<file path="config.mk">
export PLATFORM = ihp-sg13g2
export DESIGN_NAME = control_sequencer
export DESIGN_NICKNAME = d
export VERILOG_FILES = /design/src/rtl/control_sequencer.sv
export SDC_FILE = /design/constraint.sdc
export NUM_CORES = 1
export LEC_CHECK = 0
export BUFFER_PORTS_ARGS = -buffer_cell sg13g2_buf_2
export CORE_UTILIZATION = 40
export CTS_BUF_LIST = sg13g2_buf_16
export DETAILED_ROUTE_END_ITERATION = 10
export PLACE_DENSITY = 0.74
export SLEW_MARGIN = 20
export SYNTH_ARGS = -nofsm -noshare
export SYNTH_HDL_FRONTEND = slang
export SYNTH_SLANG_ARGS = --single-unit
</file>
<file path="constraint.sdc">
create_clock -name clock -period 1.5 [get_ports clock]
set_clock_uncertainty 0.1 [all_clocks]
set_input_delay 0.075 -clock clock [delete_from_list [all_inputs] [get_ports clock]]
set_output_delay 0.075 -clock clock [all_outputs]
set_load 0.005 [all_outputs]
</file>
<file path="src/rtl/control_sequencer.sv">
// -----------------------------------------------------------------------------
// control_sequencer
//
// Hardwired control unit for the DataPath. It fetches each instruction through
// PC/MAR/MDR/IR, decodes the IR, and sequences the T-state control strobes.
// Supported instructions are three-register ALU ops, mul/div, nop and halt.
//
// Instruction fields: op=IR[31:27], ra=IR[26:23], rb=IR[22:19], rc=IR[18:15].
//
// Parameters
//   MEM_TIMEOUT   most cycles spent in T1 waiting for mem_ready before bus_error
//   ILLEGAL_HALT  1: an illegal opcode halts the CPU; 0: it behaves as nop
//
// Ports
//   clock        system clock; all state changes on posedge
//   clear        asynchronous, active-low reset
//   IR           instruction register contents (valid from T3 onward)
//   mem_ready    memory read data is valid this cycle
//   stop         level request to halt at the next instruction boundary
//   regIn        one-hot general-register load enables
//   regOut       one-hot general-register bus drive enables
//   PCOut .. LoIn  single-bit datapath strobes
//   memRead      memory read request, held while waiting
//   ALUcode      ALU operation select
//   run          1 while executing; 0 in RESET_S and HALT_S
//   illegal_op   one-cycle pulse in T3 on an undefined opcode
//   bus_error    sticky memory-timeout flag, cleared only by clear
//   state        current state encoding (debug)
// -----------------------------------------------------------------------------
module control_sequencer #(
  parameter int MEM_TIMEOUT  = 16,
  parameter bit ILLEGAL_HALT = 1'b0
) (
  input  logic        clock,
  input  logic        clear,
  input  logic [31:0] IR,
  input  logic        mem_ready,
  input  logic        stop,
  output logic [15:0] regIn,
  output logic [15:0] regOut,
  output logic        PCOut,
  output logic        PCIn,
  output logic        IncPC,
  output logic        MARIn,
  output logic        MDRIn,
  output logic        MDRread,
  output logic        MDROut,
  output logic        IRIn,
  output logic        YIn,
  output logic        ZIn,
  output logic        ZHiOut,
  output logic        ZLoOut,
  output logic        HiIn,
  output logic        LoIn,
  output logic        memRead,
  output logic [4:0]  ALUcode,
  output logic        run,
  output logic        illegal_op,
  output logic        bus_error,
  output logic [3:0]  state
);

  typedef enum logic [3:0] {
    RESET_S = 4'd0,
    T0_S    = 4'd1,
    T1_S    = 4'd2,
    T2_S    = 4'd3,
    T3_S    = 4'd4,
    T4_S    = 4'd5,
    T5_S    = 4'd6,
    T6_S    = 4'd7,
    HALT_S  = 4'd8
  } state_t;

  typedef enum logic [2:0] {
    C_ALU,
    C_MULDIV,
    C_NOP,
    C_HALT,
    C_ILLEGAL
  } op_class_t;

  localparam int CW = $clog2(MEM_TIMEOUT + 1);

  state_t          cur_state;
  op_class_t       op_class;
  logic [CW-1:0]   wait_cnt;
  logic [4:0]      op;
  logic [3:0]      ra;
  logic [3:0]      rb;
  logic [3:0]      rc;
  logic            unused_ir;

  assign op = IR[31:27];
  assign ra = IR[26:23];
  assign rb = IR[22:19];
  assign rc = IR[18:15];

  // The low instruction bits carry no meaning for this instruction subset.
  assign unused_ir = ^IR[14:0];

  assign state = cur_state;

  // Opcode classification.
  always_comb begin
    op_class = C_ILLEGAL;
    if (op <= 5'b01100) begin
      op_class = C_ALU;
    end else begin
      case (op)
        5'b01111, 5'b10000: op_class = C_MULDIV;
        5'b11010:           op_class = C_NOP;
        5'b11011:           op_class = C_HALT;
        default:            op_class = C_ILLEGAL;
      endcase
    end
  end

  // State sequencing, memory-wait timeout and the sticky bus error.
  // At an instruction boundary, stop diverts the sequencer to HALT_S instead of T0.
  always_ff @(posedge clock or negedge clear) begin
    if (!clear) begin
      cur_state <= RESET_S;
      wait_cnt  <= '0;
      bus_error <= 1'b0;
    end else begin
      // NOTE: sequential state uses non-blocking assignments, so every register
      // here updates from the values present before this clock edge.
      case (cur_state)
        RESET_S: cur_state <= T0_S;
        T0_S: begin
          cur_state <= T1_S;
          wait_cnt  <= '0;
        end
        T1_S: begin
          if (mem_ready) begin
            cur_state <= T2_S;
            wait_cnt  <= '0;
          end else if (wait_cnt == CW'(MEM_TIMEOUT - 1)) begin
            // This was the last permitted wait cycle.
            cur_state <= HALT_S;
            bus_error <= 1'b1;
            wait_cnt  <= '0;
          end else begin
            wait_cnt <= wait_cnt + 1'b1;
          end
        end
        T2_S: cur_state <= T3_S;
        T3_S: begin
          case (op_class)
            C_ALU, C_MULDIV: cur_state <= T4_S;
            C_HALT:          cur_state <= HALT_S;
            C_ILLEGAL:       cur_state <= (ILLEGAL_HALT || stop) ? HALT_S : T0_S;
            default:         cur_state <= stop ? HALT_S : T0_S;
          endcase
        end
        T4_S: cur_state <= T5_S;
        T5_S: begin
          if (op_class == C_MULDIV) cur_state <= T6_S;
          else                      cur_state <= stop ? HALT_S : T0_S;
        end
        T6_S:    cur_state <= stop ? HALT_S : T0_S;
        HALT_S:  cur_state <= HALT_S;
        default: cur_state <= RESET_S;
      endcase
    end
  end

  // Moore decode of the state and the IR fields. IR is only consulted from
  // T3 onward, because it is loaded during T2.
  always_comb begin
    // NOTE: every output gets a default first, so no path through the case
    // leaves one unassigned (which would infer a latch).
    regIn      = '0;
    regOut     = '0;
    PCOut      = 1'b0;
    PCIn       = 1'b0;
    IncPC      = 1'b0;
    MARIn      = 1'b0;
    MDRIn      = 1'b0;
    MDRread    = 1'b0;
    MDROut     = 1'b0;
    IRIn       = 1'b0;
    YIn        = 1'b0;
    ZIn        = 1'b0;
    ZHiOut     = 1'b0;
    ZLoOut     = 1'b0;
    HiIn       = 1'b0;
    LoIn       = 1'b0;
    memRead    = 1'b0;
    ALUcode    = '0;
    illegal_op = 1'b0;
    run        = (cur_state != RESET_S) && (cur_state != HALT_S);

    case (cur_state)
      T0_S: begin
        PCOut = 1'b1;
        MARIn = 1'b1;
        IncPC = 1'b1;
        ZIn   = 1'b1;
      end
      T1_S: begin
        ZLoOut  = 1'b1;
        PCIn    = 1'b1;
        memRead = 1'b1;
        MDRread = 1'b1;
        MDRIn   = 1'b1;
      end
      T2_S: begin
        MDROut = 1'b1;
        IRIn   = 1'b1;
      end
      T3_S: begin
        if (op_class == C_ALU || op_class == C_MULDIV) begin
          regOut = 16'd1 << rb;
          YIn    = 1'b1;
        end
        illegal_op = (op_class == C_ILLEGAL);
      end
      T4_S: begin
        regOut  = 16'd1 << rc;
        ALUcode = op;
        ZIn     = 1'b1;
      end
      T5_S: begin
        ZLoOut = 1'b1;
        if (op_class == C_MULDIV) LoIn  = 1'b1;
        else                      regIn = 16'd1 << ra;
      end
      T6_S: begin
        ZHiOut = 1'b1;
        HiIn   = 1'b1;
      end
      default: ;
    endcase
  end

endmodule

</file>
== Yosys cells after proc, flatten, opt, wreduce, memory -nomap -nowiden ==
Cells that the tools add are included.

* $add $sub $neg: 1
* Magnitude comparators: 1
* Equality and inequality tests: 18
* Shift operators: 3
* Multiplexer cells: 27
* Bitwise gates (word level): 1
* Reduce and logical (&&, ||, !) cells: 11

{| class="wikitable"
|+ Operators by type and width
! kind !! count
|-
| 16-bit 2-to-1 mux || 3
|-
| 1-bit by 4-bit << shifter with 16-bit output (first input constant) || 3
|-
| 4-bit case mux with 9 select lines || 1
|-
| 16-bit case mux with 2 select lines || 1
|-
| 4-bit by 3-bit equality test with 1-bit output (second input constant) || 4
|-
| 4-bit 2-to-1 mux || 4
|-
| 5-bit equality test (second input constant) || 3
|-
| 5-bit 2-to-1 mux || 3
|-
| 1-bit 2-to-1 mux || 11
|-
| 5-bit by 4-bit equality test with 1-bit output (second input constant) || 2
|-
| 5-bit case mux with 2 select lines || 1
|-
| 3-bit case mux with 3 select lines || 1
|-
| 4-bit by 2-bit equality test with 1-bit output (second input constant) || 2
|-
| 4-bit case mux with 2 select lines || 1
|-
| 2-bit OR reduction || 4
|-
| 5-bit by 1-bit adder with 5-bit output (second input constant) || 1
|-
| 5-bit by 4-bit less-or-equal comparator with 1-bit output (second input constant) || 1
|-
| 4-bit by 1-bit equality test with 1-bit output (second input constant) || 1
|-
| 4-bit equality test (second input constant) || 1
|-
| 4-bit logical NOT || 1
|-
| 4-bit != test (second input constant) || 1
|-
| 4-bit nonzero test || 1
|-
| 3-bit by 1-bit equality test with 1-bit output (second input constant) || 1
|-
| 3-bit by 2-bit equality test with 1-bit output (second input constant) || 1
|-
| other kinds (9) || 9
|}

* Flip-flop bits (word level): 10
* Input port bits: 36
* Output and inout port bits: 59
* Word-level logic and storage cells: 65

== Logic depth before layout (Yosys ltp) ==
Gate-level depths: netlist (run 1).

* Depth in word-level cells: 8
* Depth in mapped cells: 6
* Depth with buffers taken out: 5

== Least setup slack after synthesis (run 1) ==
Ideal clock, no wire load.

* Path type: register -> register
* From: register cur_state[1] (netlist: state[1])
* To: register wait_cnt[1]
* Setup time: 0.128 ns
* Data arrival time: 0.876 ns
* Required time: 1.272 ns
* Path slack: 0.396 ns
* Stages on the path, launching flop included: 6
* Path buffers: 0
* Period minus slack after synthesis: 1.104 ns
* Path through: dfrbpq_1 -> nand2b_1 -> nor4_2 -> nor2b_1 -> o21ai_1 -> o21ai_1

* Longest elaborated chain between the ends: 2
* Elaborated cells between the ends (all ways): 4
* Classes of those cells: 2 x eq/ne; 1 x mux; 1 x reduce/logical

{| class="wikitable"
|+ Ends and longest elaborated chain
! item !! line !! RTL
|-
| from (decl) || 85 || <nowiki>state_t cur_state;</nowiki>
|-
| from (signal assigned) || 153 || <nowiki>C_ILLEGAL: cur_state <= (ILLEGAL_HALT || stop) ? HALT_S : T0_S;</nowiki>
|-
| from (signal assigned) || 154 || <nowiki>default: cur_state <= stop ? HALT_S : T0_S;</nowiki>
|-
| from (signal assigned) || 160 || <nowiki>else cur_state <= stop ? HALT_S : T0_S;</nowiki>
|-
| 4-bit by 2-bit equality test with 1-bit output / 4-bit by 1-bit equality test with 1-bit output (equally long branches) || 129 || <nowiki>case (cur_state)</nowiki>
|-
| 5-bit case mux with 2 select lines / 2-bit nonzero test (equally long branches) || n/a ||
|-
| to (signal assigned) || 145 || <nowiki>wait_cnt <= wait_cnt + 1'b1;</nowiki>
|-
| to (decl) || 87 || <nowiki>logic [CW-1:0] wait_cnt;</nowiki>
|}

Several ways; a longest one is shown, not always the timed one.
A chain may end at the register's enable or synchronous reset.

== Final worst setup path (run 1) ==
* From: register cur_state[2] (netlist: state[2])
* To: output port regOut[15]

* Longest elaborated chain between the ends: 2
* Elaborated cells between the ends (all ways): 3
* Classes of those cells: 2 x eq/ne; 1 x mux

{| class="wikitable"
|+ Ends and longest elaborated chain
! item !! line !! RTL
|-
| 4-bit by 3-bit equality test with 1-bit output || 195 || <nowiki>case (cur_state)</nowiki>
|-
| 16-bit case mux with 2 select lines (*) || 195 ||
|-
| to (decl) || 40 || <nowiki>output logic [15:0] regOut,</nowiki>
|}

Every way passes the cells marked *; elsewhere a longest branch is shown, timed or not.

==> results.cfg, run 1 <==
[pwr]
p_comb_share_pct = 39.9
max-vdd-ir-drop_uv = 4720
power_switching_mw = 0.433
p_sw_share_pct = 29.4
internal-power_mw = 1.04
p_seq_share_pct = 35.0
leakagePower_nw = 135
power_density_nw_per_um2 = 514
clock_power_share_pct = 25.1

[placement]
gp_congestion = 0.566
io_buffer_count = 79
placed_area_um2 = 2680
hpwl_um = 4920

[clocking]
cts-root-buf = buf_16
worst_setup_hold_path_clk_slew_ps = 20
clock_tree.buffer_depth = 2
cts.sinks = 10
cts_hold_buf = 0
clock_latency_ps = 120
cts_tree = done
numCtsBuffers = 3
cts.htree.levels = 1

[worst_setup_path]
crit_top_cell = nand2b_2
crit_type = reg -> out
start_kind = flip-flop
end_kind = output pin
crit_fanout = 6
cp.arrival_ps = 1250
max_stage_delay_ps = 260
crit_required_ps = 1320
cpMaxStageDelayCell = nor3_1
path_cells = nand2b_2 -> nand2b_2 -> nor3_1 -> nand3_1 -> o21ai_1 -> buf_2

[timing]
tightest_slew_ps = 333
max_freq_mhz = 702
drv_fanout = 0
hold_viol = 0
timing.slew.headroom_pct = 86.7
period_share_pct = 95.0
setup_violations = 0
period_needed_ps = 1430
whs_ps = 30.7
slew_viol_final = 0
setup_tns_ps = 0

[routing]
postRouteAntennaNets = 0
drt_wl_total_um = 6020
vias_per_cell = 5.69
drtIter0Drc = 71
via_count = 1440
firstDrtPassIters = 4
wl_per_cell_um = 23.8
drc = 0

[finish]
antennaDiodeCount = 0
syn_to_final_growth_pct = 39.6
num-fill-cells = 301
drive_gt1_share_pct = 36.8
multiInputGateArea_um2 = 1430
stdcell_area_um2 = 2860
fin_util_pct = 59.2
regArea_um2 = 490
final_nets = 291

[floorplanning]
coreArea_um2 = 4830
dieArea_um2 = 11400
start_util_pct = 42.4
die_w_um = 107
die_h_um = 107
io_pins = 95
fp-row-count = 18
n_tap_cell = 0

[run]
cap_violations = 0

[hold_path]
min_path_type = in -> async

[logic_synthesis]
syn-num-nets = 209
netlist.top_cell.by_area = dfrbpq_1
yosysMostFrequentCell = o21ai_1
ys_seq_area_share_pct = 23.9
syn-instance-count = 173
synth_warnings = 1
synth_cell_types = 32
ys_dominant_reg_cell = dfrbpq_1
syn_area_um2 = 2050
synthTopCellsByCount = o21ai_1, nor2_1, nand2_1, dfrbpq_1, nand2b_1
yosys.area.top_type_share_pct = 23.9
ys_seq_elements = 10
syn_avg_cell_area_um2 = 11.9
ys_top_cells_by_area = dfrbpq_1, o21ai_1, nor2_1

[global_route]
grt_use_total_pct = 7.10
grt_pass1_vias = 1370
grt_pass1_wl_um = 8850
globalRouteOverflowTotal = 0
antenna_found_initial = 0
grt_max_degree = 9

[run_status]
outcome = finished clean
-- placed cells by master (no fill, tap or decap), drive strengths merged --
master	n
xor2	1
nor2	23
nor3	7
a22oi	4
or4	2
nor4	6
a221oi	2
nand3	9
and4	2
o21ai	23
nand4	1
xnor2	1
inv	6
and3	3
nand2	19
nand2b	12
a21o	5
dfrbpq	10
nand3b	5
a21oi	1
and2	9
buf	89
or2	3
nor2b	10
-- state kept, by name (all words and copies together), names as in the netlist --
register   flops
bus_error      1
wait_cnt       5
state          4
-- final timing paths --
check	from	end	slack (ps)	depth (start not counted)
setup / recovery	state[2]	regOut[15]	70	6
hold / removal	clear	bus_error	30	1
setup reg to reg	state[0]	wait_cnt[1]	240	5
hold reg to reg	wait_cnt[4]	wait_cnt[4]	180	1
max in group asynchronous	clear	state[2]	980	2
min in group clock	stop	state[3]	70	2
-- power groups by stage --
| stage | combinational (mW) | clock, mW | sequential, mW |
|---|---|---|---|
| detailed placement | 0.586 | 0 | 0.516 |
| finish | 0.587 | 0.369 | 0.516 |
| CTS | 0.592 | 0.372 | 0.514 |
| global route | 0.657 | 0.383 | 0.525 |
| global placement | 0.582 | 0 | 0.513 |
| floorplan | 0.407 | 0 | 0.510 |
-- layer usage --
layer	global-route usage, %	routed length (µm)
Metal5	0	0
Metal4	0	148
Metal3	10.5	2540
Metal2	18.9	3330
-- area by class of cell --
type,count,share of cell area (%)
clock buffer,3,4.75
sequential,10,17.1
timing repair buffer,86,27.1
multi-input combinational,148,49.9
inverter,6,1.14
-- repair_timing --
| action | CTS | global route |
|---|---|---|
| endpoints found under the setup margin | 0 | 4 |
| setup buffers | 0 | 2 |
| gates resized for setup | 0 | 3 |
-- per-stage QoR --
step,setup slack (ps),cells,power [mW]
final,74.5,253,1.47
after global routing,-9.66,253,1.56
after CTS,83.1,251,1.48
after detailed placement,223,248,1.10
after global placement,227,248,1.09
after floorplan,396,173,0.917
-- cell families (layout without fill, tap and decap cells) --
| kind of cell | Yosys count | in the layout | synth area share, % |
|---|---|---|---|
| compound gates | 35 | 35 | 17.3 |
| simple gates | 111 | 111 | 50.0 |
| flops | 10 | 10 | 23.9 |
| buf+inv | 15 | 95 | 7.43 |
| xor+xnor | 2 | 2 | 1.42 |
-- worst max-delay path, delay by kind of cell (launching register included) --
| family | cells | cell delay, ps |
|---|---|---|
| buffers and inverters | 1 | 100 |
| AND/OR/NAND/NOR | 4 | 720 |
| AO/OA/AOI/OAI | 1 | 60 |
| flip-flops | 1 | 250 |
Note: power is estimated with default switching activity, not from simulation.
==> run 2: changes to the inputs <==
--- a/config.mk
+++ b/config.mk
@@ -6,10 +6,11 @@
 export NUM_CORES = 1
 export LEC_CHECK = 0
 export BUFFER_PORTS_ARGS = -buffer_cell sg13g2_buf_2
+export CAP_MARGIN = 0
 export CORE_UTILIZATION = 40
 export CTS_BUF_LIST = sg13g2_buf_16
 export DETAILED_ROUTE_END_ITERATION = 10
-export PLACE_DENSITY = 0.74
+export PLACE_DENSITY = 0.76
 export SLEW_MARGIN = 20
 export SYNTH_ARGS = -nofsm -noshare
 export SYNTH_HDL_FRONTEND = slang
==> results.cfg, run 2 (synthesis gave the netlist of run 1 again) <==
[placement]
place_ws_ps = 255
gp_congestion = 0.584
hpwl_um = 4900
io_buffer_count = 79
placed_area_um2 = 2690

[floorplanning]
die_h_um = 107
n_tap_cell = 0
io_pins = 95
fp-row-count = 18
dieArea_um2 = 11400
die_w_um = 107
start_util_pct = 42.4
coreArea_um2 = 4830

[finish]
layout_commonest_cell = buf_2
regArea_um2 = 490
antennaDiodeCount = 0
final_nets = 290
top_register = wait_cnt
drive_gt1_share_pct = 35.7
largest_register_ffs = 5
multiInputGateArea_um2 = 1410
final_cell_mix = buf_2, o21ai_1, nor2_1
stdcell_area_um2 = 2830
num-fill-cells = 306
fin_util_pct = 58.6
syn_to_final_growth_pct = 38.1

[timing]
timing.slew.headroom_pct = 88.0
period_needed_ps = 1400
setup_violations = 0
max_freq_mhz = 714
tightest_slew_ps = 302
setup_tns_ps = 0
slew_viol_final = 0
period_share_pct = 93.4
hold_viol = 0
whs_ps = 29.4
drv_fanout = 0
layout_setup_ws_ps = 99.2
rsz0062_at_grt = yes

[worst_setup_path]
r2r_cells = 5
end_kind = output pin
crit_required_ps = 1320
crit_type = reg -> out
regToRegStartpoint = state[0]
crit_start = state[3]
reg2reg_setup_slack_ps = 340
reg2reg_to = wait_cnt[1]
cp.arrival_ps = 1230
start_kind = flip-flop
crit_fanout = 6

[routing]
firstDrtPassIters = 4
postRouteAntennaNets = 0
drc = 0
metal4_length_um = 68
wirelength_metal2_um = 3370
drt_wl_total_um = 5850
vias_per_cell = 5.48
wl_per_cell_um = 23.2
via_count = 1381
drtIter0Drc = 49
top_layer = Metal4
route.metal3.wl_um = 2410

[global_route]
grt_pass1_wl_um = 8770
grt_use_total_pct = 6.93
grt_pass1_vias = 1340
grt_max_degree = 9
antenna_found_initial = 0
globalRouteOverflowTotal = 0

[clocking]
numCtsBuffers = 3
cts-root-buf = buf_16
worst_setup_hold_path_clk_slew_ps = 20
cts_setup_buffers = 0
cts.sinks = 10
cts_tree = done
clock_tree.buffer_depth = 2
cts.htree.levels = 1
clock_latency_ps = 120

[run]
cap_violations = 0

[pwr]
max-vdd-ir-drop_uv = 6130
leakagePower_nw = 138
power_density_nw_per_um2 = 523

[hold_path]
min_path_type = in -> async

[run_status]
outcome = finished clean
run 2: cell types whose count changed in the layout (fill, tap and decap cells not counted):
cell | previous run | this run
nor3_1 | 4 | 7
buf_4 | 1 | 0
nand2b_2 | 2 | 3
nor3_2 | 3 | 0
nand2b_1 | 10 | 9
run 2: stage by stage:
stage          total power [mW]  std cells
2_1_floorplan             0.917        173
3_3_place_gp               1.10        249
3_5_place_dp               1.10        249
4_1_cts                    1.49        252
5_1_grt                    1.57        252
6_report                   1.48        252
run 2: power breakdown:
part / total, mW / internal, mW / switching, mW
combinational: 0.592 / 0.296 / 0.296
clock: 0.373 / 0.291 / 0.0819
sequential: 0.517 / 0.457 / 0.0606
total: 1.48 / 1.04 / 0.439
run 2: layout make-up:
type                       instances  area share, %
timing repair buffer              85           26.8
multi-input combinational        148           49.9
clock buffer                       3           4.80
inverter                           6           1.15
sequential                        10           17.3
run 2: metal layers:
metal,GRT usage [%],up-vias
Metal1,-,761
Metal2,18.9,602
Metal3,9.95,18
Metal4,0,0
Metal5,0,-
run 2: how the worst max path moves through the flow:
stage / end
2_1_floorplan: wait_cnt[1]
3_3_place_gp: regOut[3]
3_5_place_dp: regOut[11]
4_1_cts: regOut[11]
5_1_grt: regOut[7]
6_report: regOut[11]
run 2: repair_timing:
| item | CTS | global route |
|---|---|---|
| gates resized for setup | 0 | 1 |
| hold buffers | 0 | 0 |
| setup endpoints to repair | 0 | 9 |
run 2: worst max-delay path: stages (launching register included):
cell and delay, ps:
dfrbpq_1 210, nand2b_2 180, nand2b_2 160, nor3_1 270, nand3_1 140, o21ai_1 60, buf_2 100
